File: src/rtl/shifter_pkg.sv
// Shared types for the iterative shift unit: shift modes, FSM states and the
// default shift-amount width.
package shifter_pkg;

  typedef enum logic [1:0] {
    SHIFT_SLL = 2'd0,
    SHIFT_SRL = 2'd1,
    SHIFT_SRA = 2'd2,
    SHIFT_ROR = 2'd3
  } shift_mode_t;

  typedef enum logic [1:0] {
    IDLE  = 2'd0,
    SHIFT = 2'd1,
    DONE  = 2'd2
  } state_t;

  localparam int XLEN_DEFAULT = 32;
  localparam int SHAMT_W      = $clog2(XLEN_DEFAULT);

endpackage

File: src/rtl/iterative_shifter_shift_step.sv
// Combinational single-step shifter: moves data by k bits (0..STEP) per mode.
// Mode 3 rotates right when SHIFTER_ROTATE_EN is defined, else passes data through.
module shift_step
  import shifter_pkg::*;
#(
  parameter int XLEN = 32,
  parameter int KW   = 6
) (
  input  logic [XLEN-1:0] data_i,
  input  shift_mode_t     mode_i,
  input  logic [KW-1:0]   k_i,
  output logic [XLEN-1:0] data_o
);

  always_comb begin
    data_o = data_i;
    case (mode_i)
      SHIFT_SLL: data_o = data_i << k_i;
      SHIFT_SRL: data_o = data_i >> k_i;
      // Sign bit of the running data register stays the latched operand MSB.
      SHIFT_SRA: data_o = $unsigned($signed(data_i) >>> k_i);
      SHIFT_ROR: begin
`ifdef SHIFTER_ROTATE_EN
        data_o = (data_i >> k_i) | (data_i << (XLEN - int'(k_i)));
`else
        data_o = data_i;
`endif
      end
      default: data_o = data_i;
    endcase
  end

endmodule

File: src/rtl/iterative_shifter.sv
// Multi-cycle SLL/SRL/SRA unit shifting STEP bits per cycle under start/done.
// SHIFTER_ROTATE_EN selects ROR for mode 3 (otherwise mode 3 is a pass-through).
module iterative_shifter
  import shifter_pkg::*;
#(
  parameter int XLEN = 32,
  parameter int STEP = 1
) (
  input  logic                     clk,
  input  logic                     reset,
  input  logic                     start,
  input  logic [1:0]               mode,
  input  logic [XLEN-1:0]          operand,
  input  logic [$clog2(XLEN)-1:0]  shamt,
  output logic                     busy,
  output logic                     done,
  output logic [XLEN-1:0]          result
);

  localparam int SW = $clog2(XLEN);
  localparam int KW = SW + 1;
  localparam logic [KW-1:0] STEP_K = KW'(STEP);

  state_t          state_q;
  shift_mode_t     mode_q;
  logic [XLEN-1:0] data_q;
  logic [SW-1:0]   rem_q;
  logic            busy_q;
  logic            done_q;
  logic [XLEN-1:0] result_q;

  logic [KW-1:0]   rem_ext;
  logic [KW-1:0]   k;
  logic [SW-1:0]   rem_after;
  logic [XLEN-1:0] shifted;

  // k never exceeds the remaining count, so the narrowed subtraction is exact.
  always_comb begin
    rem_ext   = {1'b0, rem_q};
    k         = (rem_ext < STEP_K) ? rem_ext : STEP_K;
    rem_after = rem_q - k[SW-1:0];
  end

  shift_step #(
    .XLEN(XLEN),
    .KW  (KW)
  ) u_step (
    .data_i(data_q),
    .mode_i(mode_q),
    .k_i   (k),
    .data_o(shifted)
  );

  always_ff @(posedge clk) begin
    if (!reset) begin
      state_q  <= IDLE;
      mode_q   <= SHIFT_SLL;
      data_q   <= '0;
      rem_q    <= '0;
      busy_q   <= 1'b0;
      done_q   <= 1'b0;
      result_q <= '0;
    end else begin
      case (state_q)
        IDLE, DONE: begin
          done_q <= 1'b0;
          if (start) begin
            data_q <= operand;
            mode_q <= shift_mode_t'(mode);
            rem_q  <= shamt;
            if (shamt == '0) begin
              state_q  <= DONE;
              done_q   <= 1'b1;
              result_q <= operand;
            end else begin
              state_q <= SHIFT;
              busy_q  <= 1'b1;
            end
          end else begin
            state_q <= IDLE;
          end
        end
        SHIFT: begin
          data_q <= shifted;
          rem_q  <= rem_after;
          if (rem_after == '0) begin
            state_q  <= DONE;
            busy_q   <= 1'b0;
            done_q   <= 1'b1;
            result_q <= shifted;
          end
        end
        default: begin
          state_q <= IDLE;
          busy_q  <= 1'b0;
          done_q  <= 1'b0;
        end
      endcase
    end
  end

  assign busy   = busy_q;
  assign done   = done_q;
  assign result = result_q;

endmodule

File: config.mk
export PLATFORM = asap7
export DESIGN_NAME = iterative_shifter
export DESIGN_NICKNAME = d
export VERILOG_FILES = /design/src/rtl/shifter_pkg.sv /design/src/rtl/iterative_shifter_shift_step.sv /design/src/rtl/iterative_shifter.sv
export SDC_FILE = /design/constraint.sdc
export NUM_CORES = 1
export LEC_CHECK = 0
export CAP_MARGIN = 20
export CORE_ASPECT_RATIO = 1.75
export CORE_MARGIN = 1.2
export CORE_UTILIZATION = 55
export CORNER = TC
export CTS_BUF_LIST = BUFx16f_ASAP7_75t_R
export CTS_CLUSTER_DIAMETER = 8
export CTS_CLUSTER_SIZE = 20
export DETAILED_ROUTE_END_ITERATION = 8
export DONT_BUFFER_PORTS = 1
export PLACE_DENSITY = 0.71
export SYNTH_ARGS = -nofsm -noshare
export SYNTH_HDL_FRONTEND = slang
export SYNTH_SLANG_ARGS = --single-unit
File: constraint.sdc
# times in ps, capacitances in fF
create_clock -name clk -period 450 [get_ports clk]
set_clock_uncertainty 10 [all_clocks]
set_input_delay 22.5 -clock clk [delete_from_list [all_inputs] [get_ports clk]]
set_output_delay 22.5 -clock clk [all_outputs]
set_load 1 [all_outputs]
==> metrics.yaml <==
cp_data_arrival_time_ps: 381
seq_area_frac_synth_pct: 31.94
status: "finished clean"
grt_pass1_wl_mm: 2.557
cts_root_buf: "BUFx16f"
ios: 76
period_share_pct: 76.98
synth.area.top_cells: "DFFHQNx1 32%, OA211x2 11%, AO21x1 10%"
cts_resized: 0
min_path_type: "input port to flip-flop"
worst_slew_pin_slew_ps: 166.3
place_area_um2: 67.35
place_congestion: 0.5916
port_buffers: 0
via_count: 5661
power_uw: 674.6
initial_core_util_pct: 56.76
wirelength_mm: 1.654
clk_pin_slew_ps: 11
grt_pass1_vias: 5294
synthArstFlopShare_pct: 0
setup_ws_ps: 103.6
peakVddDrop_mv: 2.851
cts_made_buffers: 9
grt_usage_pct: 10.94
critPathLaunchType: "flip-flop"
final-hold-violation-count: 0
drt-initial-drc-count: 180
worst-path-max-fanout: 20
synth_common_cells: "80 x AO21x1, 74 x DFFHQNx1, 69 x INVx1"
syn_nets: 622
fillerInstances: 684
synth_ff_type: "DFFHQNx1"
grt_overflow: 0
synth_top_area_share_pct: 31.94
hold_ws_ps: 1.265
min_period_ps: 346.4
synth_cells: 580
die_h_um: 17.06
power_leakage_uw: 0.06383
required_ps: 484
timing.fmax_mhz: 2887
h-tree-depth: 3
clk_latency_ps: 49
fin_area_um2: 74.20
drv_slew: 0
synth_most_common_cell: "AO21x1"
rsz0062_at_grt: "no"
crit_type: "flip-flop to flip-flop"
antenna_cells: 0
ys_seq_elements: 74
die_area_um2: 183.9
clock_sinks: 74
setup_tns_ps: 0
slew_headroom_pct: 48.04
end_kind: "flip-flop"
clockBufferDepth: 2
core-area_um2: 119.0
ant_nets: 0
yosysTopAreaCell: "DFFHQNx1"
syn_avg_cell_area_um2: 0.1165
yosysWarnings: 1
drc: 0
post_drt_wl_per_cell_um: 2.326
grt_max_degree: 76
finalSetupViolCount: 0
final_layout_size_suffix_gt1_share_pct: 34.88
cts_tree: "built"
powerDensity_nw_per_um2: 9092
rows: 53
dr.pass1.iters: 4
dpl_worst_slack_ps: 115.8
syn_to_final_growth_pct: 9.843
hpwl_mm: 1.096
syn-cell-area_um2: 67.55
avgViaCountPerCell: 7.962
die_width_um: 10.78
ys_types: 28
maxCapViolations: 0
nets: 643
-- flip-flops by register name, indices dropped and copies added, names as in the netlist --
signal   count
state_q      2
data_q      32
result      32
busy         1
mode_q       2
rem_q        5
-- final timing paths --
| path | start | cells after the start | slack, ps | end |
|---|---|---|---|---|
| worst max register to register | state_q[0] | 7 | 104 | rem_q[3] |
| worst min register to register | result[2] | 2 | 57 | result[2] |
| worst max-delay path | state_q[0] | 7 | 104 | rem_q[3] |
| worst min-delay path | operand[5] | 3 | 1 | data_q[5] |
-- routing by layer --
metal	track usage, %	share of wire, %	vias up	routed length, um
M1	-	-	2126	-
M2	20.33	30	3046	496
M3	25.96	55	413	915
M4	3.084	11	76	177
M5	2.906	3.9	0	65
M6	0	0	0	0
M7	0	0	-	0
-- cells in the final DEF, fill, tap and decap left out, drive strengths merged --
cell     n
AO21    80
INV     75
DFFHQN  74
BUF     68
OA211   62
AND2    40
AO32    32
NAND2   31
AND3    28
OR4     25
OA21    25
NOR2    17
OR3     13
OR2      8
OAI21    7
AOI21    6
AO221    5
AND4     3
NAND3    2
OR5      1
AND5     1
XNOR2    1
OA22     1
-- repair_timing --
| action | CTS | global route |
|---|---|---|
| hold buffers | 45 | 5 |
| setup buffers | 0 | 0 |
| hold endpoints to repair | 73 | 5 |
-- kinds of logic (layout without fill, tap and decap cells) --
| logic type | Yosys count | count (layout) | share of synthesized area [%] |
|---|---|---|---|
| buffers and inverters | 118 | 143 | 10.77 |
| DFF | 74 | 74 | 31.94 |
| AOI/OAI and AO/OA | 218 | 218 | 33.91 |
| xor gates and xnor gates | 1 | 1 | 0.2374 |
| and+or+nand+nor | 169 | 169 | 23.14 |
-- cell type report --
class	instances	area, um^2	share of cell area (%)
multi-input combinational	388	38.70	52.15
sequential	74	21.58	29.08
timing repair buffer	59	4.607	6.209
tap	106	3.091	4.166
inverter	69	3.018	4.068
clock buffer	9	2.887	3.891
clock inverter	6	0.3208	0.4323
-- critical path, stage by stage, from the launching register on --
cell and delay [ps]:
DFFHQNx1 75, INVx1 47, AND2x2 64, BUFx6f 43, AND2x2 27, AO32x1 30, BUFx2 20, OA21x2 23
-- power breakdown --
group | switching (uW) | leakage (uW) | internal [uW] | total, uW
clock | 83.1 | 0.00486 | 140 | 223
sequential | 15.7 | 0.0166 | 227 | 243
combinational | 110 | 0.0424 | 98.7 | 209
total | 209 | 0.0638 | 466 | 675
-- metrics by stage --
stage | cells | util (%)
after floorplan | 580 | -
after detailed placement | 646 | 56.59
after global placement | 646 | 56.59
final | 711 | 62.35
after CTS | 706 | 62.04
after global routing | 711 | 62.35
(Power assumes the default switching activity.)
